--- src/rtl/bip_exec_ctrl.sv ---
// Run/debug sequencer for the BIP1 core: clears and runs the CPU until HALT or a
// cycle-budget timeout, then streams a 7-byte status/PC/ACC/count report over the UART.
module bip_exec_ctrl #(
    parameter int                   NB_OPCODE   = 5,
    parameter int                   NB_ADRR     = 11,
    parameter int                   NB_DATA     = 16,
    parameter int                   NB_CYCLES   = 16,
    parameter int                   NB_BYTE     = 8,
    parameter logic [NB_OPCODE-1:0] HALT_OPCODE = '0
) (
    input  logic                 i_clk,
    input  logic                 i_rst,
    input  logic                 i_start,
    input  logic [NB_OPCODE-1:0] i_opcode,
    input  logic [NB_ADRR-1:0]   i_pc,
    input  logic [NB_DATA-1:0]   i_acc,
    input  logic                 i_tx_done,
    output logic                 o_cpu_en,
    output logic                 o_cpu_clr,
    output logic                 o_tx_start,
    output logic [NB_BYTE-1:0]   o_tx_data,
    output logic                 o_busy,
    output logic                 o_done
);

    typedef enum logic [2:0] {
        ST_IDLE,
        ST_CLEAR,
        ST_RUN,
        ST_LOAD,
        ST_WAIT_TX,
        ST_DONE
    } state_t;

    localparam logic [2:0] LAST_IDX = 3'd6;

    state_t               state;
    logic [NB_CYCLES-1:0] cnt;
    logic [NB_ADRR-1:0]   snap_pc;
    logic [NB_DATA-1:0]   snap_acc;
    logic [NB_CYCLES-1:0] snap_cnt;
    logic                 snap_tmo;
    logic [2:0]           idx;

    logic                 is_halt;
    logic                 cnt_max;
    logic [15:0]          pc16;
    logic [15:0]          acc16;
    logic [15:0]          cnt16;
    logic [7:0]           byte_sel;

    assign is_halt = (i_opcode == HALT_OPCODE);
    assign cnt_max = &cnt;

    // HALT itself is never executed, and a saturated counter freezes the core.
    assign o_cpu_en = (state == ST_RUN) && !is_halt && !cnt_max;

    assign pc16  = 16'(snap_pc);
    assign acc16 = 16'(snap_acc);
    assign cnt16 = 16'(snap_cnt);

    always_comb begin
        byte_sel = 8'h00;
        case (idx)
            3'd0:    byte_sel = {7'b0, snap_tmo};
            3'd1:    byte_sel = pc16[15:8];
            3'd2:    byte_sel = pc16[7:0];
            3'd3:    byte_sel = acc16[15:8];
            3'd4:    byte_sel = acc16[7:0];
            3'd5:    byte_sel = cnt16[15:8];
            3'd6:    byte_sel = cnt16[7:0];
            default: byte_sel = 8'h00;
        endcase
    end

    always_ff @(posedge i_clk or negedge i_rst) begin
        if (!i_rst) begin
            state      <= ST_IDLE;
            cnt        <= '0;
            snap_pc    <= '0;
            snap_acc   <= '0;
            snap_cnt   <= '0;
            snap_tmo   <= 1'b0;
            idx        <= '0;
            o_cpu_clr  <= 1'b0;
            o_tx_start <= 1'b0;
            o_tx_data  <= '0;
            o_busy     <= 1'b0;
            o_done     <= 1'b0;
        end else begin
            o_cpu_clr  <= 1'b0;
            o_tx_start <= 1'b0;
            o_done     <= 1'b0;
            case (state)
                ST_IDLE: begin
                    if (i_start) begin
                        state     <= ST_CLEAR;
                        cnt       <= '0;
                        o_cpu_clr <= 1'b1;
                        o_busy    <= 1'b1;
                    end
                end
                ST_CLEAR: state <= ST_RUN;
                ST_RUN: begin
                    if (is_halt || cnt_max) begin
                        snap_pc  <= i_pc;
                        snap_acc <= i_acc;
                        snap_cnt <= cnt;
                        snap_tmo <= !is_halt;
                        idx      <= '0;
                        state    <= ST_LOAD;
                    end else begin
                        cnt <= cnt + NB_CYCLES'(1);
                    end
                end
                ST_LOAD: begin
                    o_tx_start <= 1'b1;
                    o_tx_data  <= NB_BYTE'(byte_sel);
                    state      <= ST_WAIT_TX;
                end
                ST_WAIT_TX: begin
                    // A done coinciding with our own start pulse cannot belong to this byte.
                    if (i_tx_done && !o_tx_start) begin
                        if (idx == LAST_IDX) begin
                            state  <= ST_DONE;
                            o_done <= 1'b1;
                        end else begin
                            idx   <= idx + 3'd1;
                            state <= ST_LOAD;
                        end
                    end
                end
                ST_DONE: begin
                    state  <= ST_IDLE;
                    o_busy <= 1'b0;
                end
                default: state <= ST_IDLE;
            endcase
        end
    end

endmodule

--- config.mk ---
export PLATFORM = asap7
export DESIGN_NAME = bip_exec_ctrl
export DESIGN_NICKNAME = d
export VERILOG_FILES = /design/src/rtl/bip_exec_ctrl.sv
export SDC_FILE = /design/constraint.sdc
export NUM_CORES = 1
export LEC_CHECK = 0
export ABC_CLOCK_PERIOD_IN_PS = 240
export BUFFER_PORTS_ARGS = -buffer_cell BUFx2_ASAP7_75t_R
export CAP_MARGIN = 30
export CORE_AREA = 1 1 13.5 13.7
export CORNER = BC
export CTS_CLUSTER_SIZE = 30
export DETAILED_ROUTE_END_ITERATION = 8
export DIE_AREA = 0 0 14.5 14.7
export PLACE_DENSITY = 0.67
export RECOVER_POWER = 25
export REMOVE_ABC_BUFFERS = 1
export SKIP_CTS_REPAIR_TIMING = 1
export SYNTH_ARGS = -nofsm -noshare
export SYNTH_HDL_FRONTEND = slang
export SYNTH_SLANG_ARGS = --single-unit
export TNS_END_PERCENT = 100
--- constraint.sdc ---
# times in ps, capacitances in fF
create_clock -name i_clk -period 240 [get_ports i_clk]
set_clock_uncertainty 15 [all_clocks]
set_input_delay 24 -clock i_clk [delete_from_list [all_inputs] [get_ports i_clk]]
set_output_delay 24 -clock i_clk [all_outputs]
set_load 1 [all_outputs]
; ---- Word level (Yosys, flattened, before mapping)
; Index checks and enable logic that the tools add are counted.
; W data, S select, Z words.
[totals]
inputBits = 36
ff_bits = 78
out_inout_bits = 13
[op_classes]
mux = 21
reduce_logical = 19
n_addsub = 2
eq_ne = 16
[op_table]
columns = cell, count
row1 = $pmux W8 S7, 1
row2 = $mux W16, 2
row3 = $pmux W16 S2, 1
row4 = $mux W3, 7
row5 = $add A16 B1 Y16 const B, 1
row6 = $reduce_and A16 Y1, 1
row7 = $eq A3 B3 Y1 const B, 5
row8 = $pmux W3 S5, 1
row9 = $eq A3 B2 Y1 const B, 4
row10 = $ne A2 B2 Y1 const B, 4
row11 = $mux W1, 7
row12 = $eq A3 B1 Y1 const B, 2
row13 = $logic_not A3 Y1, 2
row14 = $pmux W3 S2, 1
row15 = $reduce_and A3 Y1, 2
row16 = $reduce_bool A2 Y1, 3
row17 = $logic_not A5 Y1, 1
row18 = $reduce_and A2 Y1, 2
row19 = $reduce_and A4 Y1, 1
row20 = $add A3 B1 Y3 const B, 1
row21 = $logic_and A1 B1 Y1, 3
row22 = $logic_not A1 Y1, 3
row23 = $ne A2 B1 Y1 const B, 1
row24 = $pmux W1 S2, 1
row25 = $logic_or A1 B1 Y1, 1

; ---- Logic depth before layout (Yosys ltp)
; Gate-level depths: netlist of run 1.
[logic_depth]
word_depth = 4
depth_mapped = 8
ltp_nobuf = 6

; ---- Worst setup path before layout of run 1
; No wires, ideal clock.
[synth_timing]
path_type = reg-to-reg
from = register cnt[5]
to = register snap_tmo
n_path_buf = 0
stages_incl_launch_ff = 6
required_time_ps = 209.6
path_slack_ps = 10.3
t_arrival_ps = 199.3
synth_period_minus_slack_ps = 229.7
cell_sequence = DFFASRHQNx1 > OR4x1 > OR4x2 > OR3x2 > OR4x1 > AOI22x1
[synth_via]
elab_chain_cells = 3
[synth_rtl]
columns = item, line
row1 = start: declaration, 38  ; logic [NB_CYCLES-1:0] cnt;
row2 = start signal: assignment, 113  ; cnt <= cnt + NB_CYCLES'(1);
row3 = $reduce_and A16 Y1, 53  ; assign cnt_max = &cnt;
row4 = $logic_or A1 B1 Y1, 105  ; if (is_halt || cnt_max) begin
row5 = $reduce_and A2 Y1 (no source line), -
row6 = end signal: assignment, 109  ; snap_tmo <= !is_halt;
row7 = end: declaration, 42  ; logic snap_tmo;
; No other way between the ends.
; A chain may end at the register's enable or synchronous reset.

; ---- Worst setup path in the final report of run 1
[layout_timing]
from = register cnt[0]
to = register snap_pc[5]
[layout_via]
elab_chain_cells = 3
[layout_rtl]
columns = item, line
row1 = $reduce_and A16 Y1, 53
row2 = $logic_or A1 B1 Y1, 105
row3 = $reduce_and A2 Y1 (no source line), -
row4 = end signal: assignment, 106  ; snap_pc <= i_pc;
row5 = end: declaration, 39  ; logic [NB_ADRR-1:0] snap_pc;
; No other way between the ends.

==> results of run 1 <==
[cells by family after synthesis]
kind of cell | Yosys count | share of synthesized area [%]
flops | 78 | 48.4
other cells | 1 | 0.0716
buf+inv | 88 | 7.82
simple gates | 138 | 20.8
compound gates | 132 | 23.0
[synthesized netlist by cell type, drive strengths merged]
master,n,area [sq um]
AND2,13,1.14
NAND3,1,0.160
OAI22,2,0.292
OA211,8,0.933
OR2,2,0.204
AOI221,2,0.408
OAI21,4,0.467
AO32,3,0.350
AOI22,5,0.729
AO21,53,4.65
AND3,50,4.37
INV,59,2.60
OR5,3,0.350
AND4,6,0.612
AOI21,23,2.68
OA222,2,0.350
AO221,2,0.292
DFFASRHQN,78,29.6
BUF,29,2.19
TIEHI,1,0.0437
OR4,16,1.66
AO22,1,0.131
NOR2,12,1.05
NAND2,16,1.46
OA21,27,2.76
OR3,19,1.68
[through the flow]
stage / cell area (sq um) / cells
2_1_floorplan: 62.3 / 485
3_3_place_gp: 72.2 / 664
3_5_place_dp: 72.2 / 664
4_1_cts: 74.3 / 680
5_1_grt: 79.4 / 750
6_report: 79.4 / 750
[cell type report]
| type | instances | share of cell area (%) |
|---|---|---|
| Clock buffer | 15 | 2.57 |
| Tap cell | 92 | 3.38 |
| Inverter | 59 | 3.30 |
| Clock inverter | 1 | 0.0918 |
| Tie cell | 78 | 4.30 |
| Sequential cell | 78 | 37.2 |
| Timing Repair Buffer | 157 | 15.5 |
| Multi-Input combinational cell | 270 | 33.7 |
[final timing paths]
check,from,cells after the start,endpoint,slack (ps)
max reg2reg,cnt[0]$_DFFE_PN0P_,7,snap_pc[5]$_DFFE_PN0P_,7
max in group asynchronous,i_rst,5,snap_pc[10]$_DFFE_PN0P_,149
min reg2reg,cnt16[6]$_DFFE_PN0P_,1,cnt16[6]$_DFFE_PN0P_,24
min,i_opcode[2],4,snap_tmo$_DFFE_PN0P_,3
min in group asynchronous,i_rst,5,cnt[7]$_DFFE_PN0P_,17
max,cnt[0]$_DFFE_PN0P_,7,snap_pc[5]$_DFFE_PN0P_,7
[sequential cells by signal, indices dropped and copies added (netlist names)]
name	flops
snap_tmo	1
o_tx_data	8
cnt	16
snap_pc	11
o_cpu_clr	1
o_busy	1
o_done	1
acc16	16
state	3
o_tx_start	1
cnt16	16
idx	3
[power groups by stage]
stage / Combinational, mW / Clock, mW / Sequential, mW
after floorplan: 0.657 / 0 / 0.861
after global placement: 0.941 / 0 / 0.834
after detailed placement: 0.950 / 0 / 0.835
after CTS: 0.953 / 0.388 / 0.823
after global routing: 1.05 / 0.404 / 0.833
final: 1.00 / 0.385 / 0.823
[critical path, delay by kind of cell (launching register included)]
kind	cells	cell delay, ps
AO/OA/AOI/OAI	3	60
AND/OR/NAND/NOR	2	52
flip-flops	1	44
buffers and inverters	2	42
[metal layers]
metal	wire length, um	vias to the layer above	part of all wire [%]	track usage, %
M3	673	318	50	15.1
M4	122	37	9.0	1.99
M7	0	-	0	0
M6	0	0	0	0
M2	516	2757	38	18.3
M1	-	1870	-	-
M5	44	2	3.2	2.81
==> flow_metrics.tcl, run 1 <==
set metrics [dict create \
    status "completed" \
    design.core.area_sq_um 155 \
    finalWirelength_mm 1.36 \
    post-route-util_pct 51.3 \
    power_density_nw_per_um2 27900 \
    cap_violations 0 \
    via_per_inst 6.65 \
    setup_viol 0 \
    tritoncts "built" \
    layout_commonest_cell "BUFx2" \
    synth-seq-area-share_pct 48.4 \
    critPathLaunchType "flip-flop" \
    crit_top_cell "AO21x1" \
    whs_ps 2.62 \
    dr_total_vias 4984 \
    max_slew_margin_pct 60.8 \
    crit_chain "OR4x2 -> NOR2x1 -> AO21x1 -> BUFx3 -> AO21x1 -> OA21x2 -> BUFx2" \
    portBuffers 48 \
    die_w_um 14.5 \
    hold_path_class "in -> reg" \
    required_ps 259 \
    worst_setup_path_end_kind "flip-flop" \
    antenna_cells 0 \
    grt_max_degree 44 \
    grt_pass1_vias 4265 \
    drtIter0Drc 103 \
    row_count 46 \
    fin_crit_sh_pct 97.1 \
    switching_power_uw 825 \
    start_util_pct 39.5 \
    grt_pass1_wl_mm 2.10 \
    area_growth_pct 29.9 \
    multiInputGateArea_sq_um 26.7 \
    worst_slack_ps 6.94 \
    critical-path-max-stage-delay_ps 44 \
    place_ws_ps 22.1 \
    cts.path.max_buffers 2 \
    sw_frac_of_total_pct 37.3 \
    pwr-share-seq_pct 37.2 \
    cp_data_arrival_time_ps 252 \
    final_antenna_net_count 0 \
    tightest_slew_ps 125 \
    gp_congestion 0.543 \
    mostFrequentLayoutCells "116 x BUFx2, 78 x DFFASRHQNx1, 78 x TIEHIx1, 58 x INVx1, 52 x AO21x1" \
    ys_ff_latch 78 \
    comb_power_share_pct 45.4 \
    synth_cell_type_count 33 \
    numCtsBuffers 9 \
    post-route-min-period_ps 233 \
    wl_per_cell_um 1.81 \
    clock-root-buffer "BUFx4" \
    p_leak_nw 41.6 \
    die_h_um 14.7 \
    place_hpwl_um 994 \
    slowest_stage "DFFASRHQNx1" \
    finalHoldViolCount 0 \
    syn_area_sq_um 61.1 \
    path_class "reg -> reg" \
    clkPwrFrac_pct 17.4 \
    fmax_mhz 4290 \
    setup_tns_ps 0 \
    drc 0 \
    slew_viol_final 0 \
    seq_area_sq_um 29.6 \
    grt_use_total_pct 7.79 \
    fill_cells 788 \
    cts-htree-levels 3 \
    power_mw 2.21 \
    crit_path_max_fanout 21 \
    ir_drop_v 0.00663 \
    p_int_mw 1.39 \
    clk_pin_slew_ps 18 \
    yosysWarnings 1 \
    die_area_sq_um 213 \
    cts.sinks 78 \
    clk_latency_ps 48 \
    syn_inst 437 \
    avgSynthCellArea_sq_um 0.140 \
    rsz0062_at_grt "false" \
    drive_gt1_share_pct 35.1 \
    dr.pass1.iters 4 \
    grt_overflow_total 0 \
    pin_count 49 \
    nets 689 \
]
Power figures use the tool's default switching activity.
==> inputs of run 2 (changes only) <==
Settings changed: ABC_AREA set to 1, CORE_AREA 1 1 13.5 13.7 to 1 1 13.8 14, DIE_AREA 0 0 14.5 14.7 to 0 0 14.8 15, PLACE_DENSITY 0.67 to not set.
==> run 2 against run 1 <==
Global-route usage is 0.46 points lower; non-clock buffer count rose by 25; via count is essentially flat; sequential share of layout area down 2.2 points; wire length up 3.5%; first-iteration DRC count decreased by 48%; total power is 10% lower; sequential power down 13%; clock power is 8.3% lower; worst hold slack improved by 1.1 ps.
==> flow_metrics.tcl, run 2 <==
set metrics [dict create \
    syn_inst 459 \
    synth_common_cells "78 x DFFASRHQNx1, 72 x NOR2x1, 58 x INVx1" \
    switching_power_uw 812 \
    drive_gt1_share_pct 32.0 \
    required_ps 259 \
    p_int_mw 1.18 \
    crit_path_max_fanout 19 \
    drc 0 \
    cts.path.max_buffers 2 \
    drt-m2-wl_um 567 \
    wl_per_cell_um 1.75 \
    fill_cells 835 \
    cts-htree-levels 3 \
    synthAdderAreaFrac_pct 0 \
    instances_no_fill 803 \
    grt_pass1_wl_mm 2.08 \
    hold_path_class "in -> reg" \
    die_area_sq_um 222 \
    fin_crit_sh_pct 97.2 \
    drtIter0Drc 54 \
    sw_frac_of_total_pct 40.9 \
    final_antenna_net_count 0 \
    rsz0062_at_grt "true" \
    power_mw 1.99 \
    cap_violations 0 \
    synth_comb_area_leader "simple AND/OR/NAND/NOR gates" \
    synth_simple_gate_area_share_pct 25.2 \
    synth_xor_area_share_pct 0 \
    die_w_um 14.8 \
    power_density_nw_per_um2 23500 \
    grt_overflow_total 0 \
    clkPwrFrac_pct 17.8 \
    p_leak_nw 43.1 \
    synth-seq-area-share_pct 46.5 \
    die_h_um 15 \
    nets 740 \
    tritoncts "built" \
    critPathLaunchType "flip-flop" \
    whs_ps 3.67 \
    design_area_sq_um 84.5 \
    via_per_inst 6.20 \
    post-route-util_pct 52.2 \
    synth-compound-area-share_pct 21.1 \
    worst_setup_path_end_kind "flip-flop" \
    r2r-end "snap_pc[7]$_DFFE_PN0P_" \
    seq_area_sq_um 29.6 \
    crit_start "cnt[10]$_DFFE_PN0P_" \
    setup_viol 0 \
    avgSynthCellArea_sq_um 0.138 \
    place_area_sq_um 74.0 \
    multiInputGateArea_sq_um 29.6 \
    post-route-min-period_ps 233 \
    endpoint "snap_pc[7]$_DFFE_PN0P_" \
    numCtsBuffers 9 \
    dr_total_vias 4982 \
    wl_m3_um 694 \
    start_util_pct 39.3 \
    area_growth_pct 33.0 \
    dr.pass1.iters 3 \
    design.core.area_sq_um 162 \
    clk_pin_slew_ps 19 \
    clk_latency_ps 48 \
    synth_cell_type_count 26 \
    mostFrequentLayoutCells "145 x BUFx2, 78 x DFFASRHQNx1, 78 x TIEHIx1, 72 x NOR2x1, 58 x INVx1" \
    async_flop_share_pct 100 \
    antenna_cells 0 \
    r2r_cells 8 \
    cp_data_arrival_time_ps 252 \
    ys_ff_latch 78 \
    grt_max_degree 75 \
    gp_congestion 0.532 \
    status "completed" \
    finalWirelength_mm 1.40 \
    clock-root-buffer "BUFx4" \
    comb_power_share_pct 46.0 \
    pin_count 49 \
    place_hpwl_um 933 \
    grt_use_total_pct 7.33 \
    yosysWarnings 1 \
    path_class "reg -> reg" \
    synth_most_common_cell "DFFASRHQNx1" \
    pwr-share-seq_pct 36.2 \
    row_count 47 \
    placedCellCount 680 \
    r2r-start "cnt[10]$_DFFE_PN0P_" \
    cts.sinks 78 \
    r2r_slack_ps 7 \
    max_slew_margin_pct 68.6 \
    netlist.area_leader.share_pct 46.5 \
    tightest_slew_ps 100 \
    fmax_mhz 4290 \
    yosysTopAreaCell "DFFASRHQNx1" \
    portBuffers 48 \
    syn_area_sq_um 63.5 \
    synthFlopType "DFFASRHQNx1" \
    ir_drop_v 0.00652 \
    route.m4.wl_um 96 \
    grt_pass1_vias 4149 \
    layout_commonest_cell "BUFx2" \
    synthTopCellsByArea "DFFASRHQNx1 47%, NOR2x1 9.9%, OAI21x1 7.7%" \
    finalHoldViolCount 0 \
    slew_viol_final 0 \
]
==> run 2: metrics by stage <==
step	setup TNS (ps)	worst slack [ps]
finish	0	6.82
CTS	-13.4	-13.4
floorplan	-12758	-255
global placement	0	14.0
global route	-3.83	-1.80
detailed placement	0	11.4
==> run 2: cell type report <==
class,instances,area share (%)
tie,78,4.04
clock inverter,4,0.380
inverter,59,3.09
clock buffer,12,1.85
sequential,78,35.0
timing repair buffer,182,17.4
tap,94,3.24
multi-input combinational,296,35.0
==> run 2: cells by family (layout without fill, tap and decap cells) <==
group                  Yosys count  after routing
other                            1             78
and+or+nand+nor                169            169
DFF                             78             78
buffers and inverters           84            257
AOI/OAI and AO/OA              127            127
==> run 2: worst min path at each step <==
| stage | start | end | slack [ps] | cells after the start |
|---|---|---|---|---|
| floorplan | i_rst | acc16[0]$_DFFE_PN0P_ | -8 | 0 |
| global placement | i_acc[9] | acc16[9]$_DFFE_PN0P_ | 24 | 2 |
| detailed placement | i_acc[5] | acc16[5]$_DFFE_PN0P_ | 24 | 2 |
| CTS | i_acc[2] | acc16[2]$_DFFE_PN0P_ | -30 | 2 |
| global route | i_opcode[4] | state[1]$_DFFE_PN0P_ | 0.9 | 5 |
| finish | i_opcode[4] | state[1]$_DFFE_PN0P_ | 4 | 5 |
==> run 2: power groups by stage <==
stage	Clock [mW]	Combinational (mW)	Sequential, mW
after floorplan	0	0.647	0.734
after global placement	0	0.847	0.731
after detailed placement	0	0.852	0.730
after CTS	0.358	0.855	0.720
after global routing	0.371	0.955	0.728
final	0.353	0.915	0.720
==> run 2: critical path: stages, from the launching register on <==
cell and delay (ps):
DFFASRHQNx1 50, NOR2x1 16, NAND2x1 14, NOR2x1 14
NAND2x2 17, AOI21x1 26, BUFx24 30, NOR2x1 12
AO21x1 13
==> run 2: layer usage <==
metal	GRT usage (%)	vias up	share of wire [%]
M1	-	1927	-
M7	0	-	0
M4	1.70	37	6.8
M6	0	0	0
M5	2.91	0	3.3
M3	13.6	218	49
M2	17.9	2800	40
==> inputs of run 3 (changes only) <==
Settings changed: ABC_CLOCK_PERIOD_IN_PS 240 to 300, CTS_BUF_LIST set to BUFx2_ASAP7_75t_R BUFx4_ASAP7_75t_R BUFx8_ASAP7_75t_R, RECOVER_POWER 25 to not set.
Clock period 240 ps to 300 ps, I/O delays scaled along.
==> run 3 against run 2 <==
The run now ends with hold timing, slew limit, setup timing unresolved; via count decreased by 5.7%; sequential power down 19%; sequential share of layout area grew 2.4 points; critical path depth is 1 higher; combinational power fell by 25%; wire length down 8.4%; largest power group unchanged; total power down 25%; die area unchanged; worst hold slack got worse by 6.0 ps; register-to-register slack lost 120 ps; final cell count shrank 6.7%.
==> flow_metrics.tcl, run 3 (same netlist as run 2, synthesis figures left out) <==
set metrics [dict create \
    tritoncts "built" \
    wl_m3_um 643 \
    via_per_inst 6.27 \
    drt-m2-wl_um 507 \
    drtIter0Drc 150 \
    multiInputGateArea_sq_um 29.4 \
    post-route-min-period_ps 410 \
    cp_data_arrival_time_ps 430 \
    clk_latency_ps 48 \
    worst_setup_path_end_kind "flip-flop" \
    crit_path_max_fanout 104 \
    fmax_mhz 2440 \
    grt_pass1_wl_mm 2.02 \
    clkPwrFrac_pct 15.4 \
    cap_violations 0 \
    start_util_pct 39.3 \
    route.m4.wl_um 89 \
    cts.sinks 78 \
    antenna_cells 0 \
    final_antenna_net_count 0 \
    wl_per_cell_um 1.72 \
    fin_crit_sh_pct 137 \
    design_area_sq_um 79.1 \
    grt_use_total_pct 7.15 \
    ir_drop_v 0.00491 \
    place_hpwl_um 891 \
    critPathLaunchType "flip-flop" \
    row_count 47 \
    grt_overflow_total 0 \
    power_mw 1.50 \
    die_area_sq_um 222 \
    cts.path.max_buffers 2 \
    mostFrequentLayoutCells "119 x BUFx2, 78 x DFFASRHQNx1, 78 x TIEHIx1, 72 x NOR2x1, 58 x INVx1" \
    p_leak_nw 36.9 \
    setup_viol 49 \
    pin_count 49 \
    switching_power_uw 627 \
    place_area_sq_um 72.5 \
    gp_congestion 0.533 \
    cts-htree-levels 3 \
    design.core.area_sq_um 162 \
    worst_slack_ps -110 \
    slew_viol_final 69 \
    whs_ps -2.30 \
    clock-root-buffer "BUFx4" \
    portBuffers 48 \
    path_class "reg -> reg" \
    numCtsBuffers 9 \
    seq_area_sq_um 29.6 \
    grt_pass1_vias 4132 \
    comb_power_share_pct 45.6 \
    status "finished, violations left" \
    drc 0 \
    die_h_um 15 \
    sw_frac_of_total_pct 41.9 \
    fill_cells 844 \
    finalHoldViolCount 1 \
    rsz0062_at_grt "false" \
    nets 686 \
    area_growth_pct 24.4 \
    hold_path_class "in -> async" \
    clk_pin_slew_ps 18 \
    grt_max_degree 105 \
    max_slew_margin_pct -35.4 \
    place_ws_ps 40.8 \
    die_w_um 14.8 \
    drive_gt1_share_pct 26.1 \
    dr_total_vias 4697 \
    p_int_uw 871 \
    power_density_nw_per_um2 19000 \
    dr.pass1.iters 3 \
    finalWirelength_mm 1.29 \
    required_ps 320 \
    tightest_slew_ps 433 \
    pwr-share-seq_pct 39.0 \
    violations "hold timing, slew limit, setup timing" \
    layout_commonest_cell "BUFx2" \
]
[run 3: changes by cell type in the layout (fill, tap and decap cells not counted), sizes merged]
cell and change:
INV +1, BUF -55
[run 3: worst max-delay path: stages (launching register included)]
cell and delay (ps):
DFFASRHQNx1 56, NOR2x2 21, NAND2x2 21, NOR2x2 22, NAND2x2 19, AOI21x1 16, BUFx24 26, NOR2x1 30
AO21x1 18, BUFx2 14
[run 3: final cells by class]
class / instances / share of cell area [%]
clock buffer: 11 / 1.48
clock inverter: 5 / 0.369
inverter: 59 / 3.28
multi-input combinational: 296 / 37.2
sequential: 78 / 37.4
tap: 94 / 3.47
tie: 78 / 4.32
timing repair buffer: 128 / 12.5
[run 3: worst paths after layout]
path | from | to | cells past startpoint | slack (ps)
min | i_rst | acc16[8]$_DFFE_PN0P_ | 4 | -2
min reg2reg | o_tx_data[6]$_DFFE_PN0P_ | o_tx_data[6]$_DFFE_PN0P_ | 1 | 25
max | cnt[0]$_DFFE_PN0P_ | acc16[2]$_DFFE_PN0P_ | 9 | -110
max reg2reg | cnt[0]$_DFFE_PN0P_ | acc16[2]$_DFFE_PN0P_ | 9 | -110
max in group asynchronous | i_rst | cnt16[0]$_DFFE_PN0P_ | 4 | 218
min in group i_clk | i_opcode[2] | snap_tmo$_DFFE_PN0P_ | 4 | 3
[run 3: stage by stage]
step	utilization [%]	TNS, ps	std cells
2_1_floorplan	-	-9059	511
3_3_place_gp	44.8	0	663
3_5_place_dp	44.8	0	663
4_1_cts	45.7	0	679
5_1_grt	48.9	0	749
6_report	48.9	-3528	749
[run 3: power by group through the flow]
stage | clock [mW] | combinational (mW) | sequential [mW]
after global routing | 0.246 | 0.715 | 0.590
after CTS | 0.236 | 0.655 | 0.584
final | 0.231 | 0.683 | 0.584
after global placement | 0 | 0.648 | 0.591
after floorplan | 0 | 0.517 | 0.587
after detailed placement | 0 | 0.654 | 0.590
[run 3: layer usage]
metal  track usage [%]  part of all wire, %
M7                   0                    0
M6                   0                    0
M5                2.73                  3.5
M4                1.63                  6.9
M3                13.8                   50
M2                17.0                   39
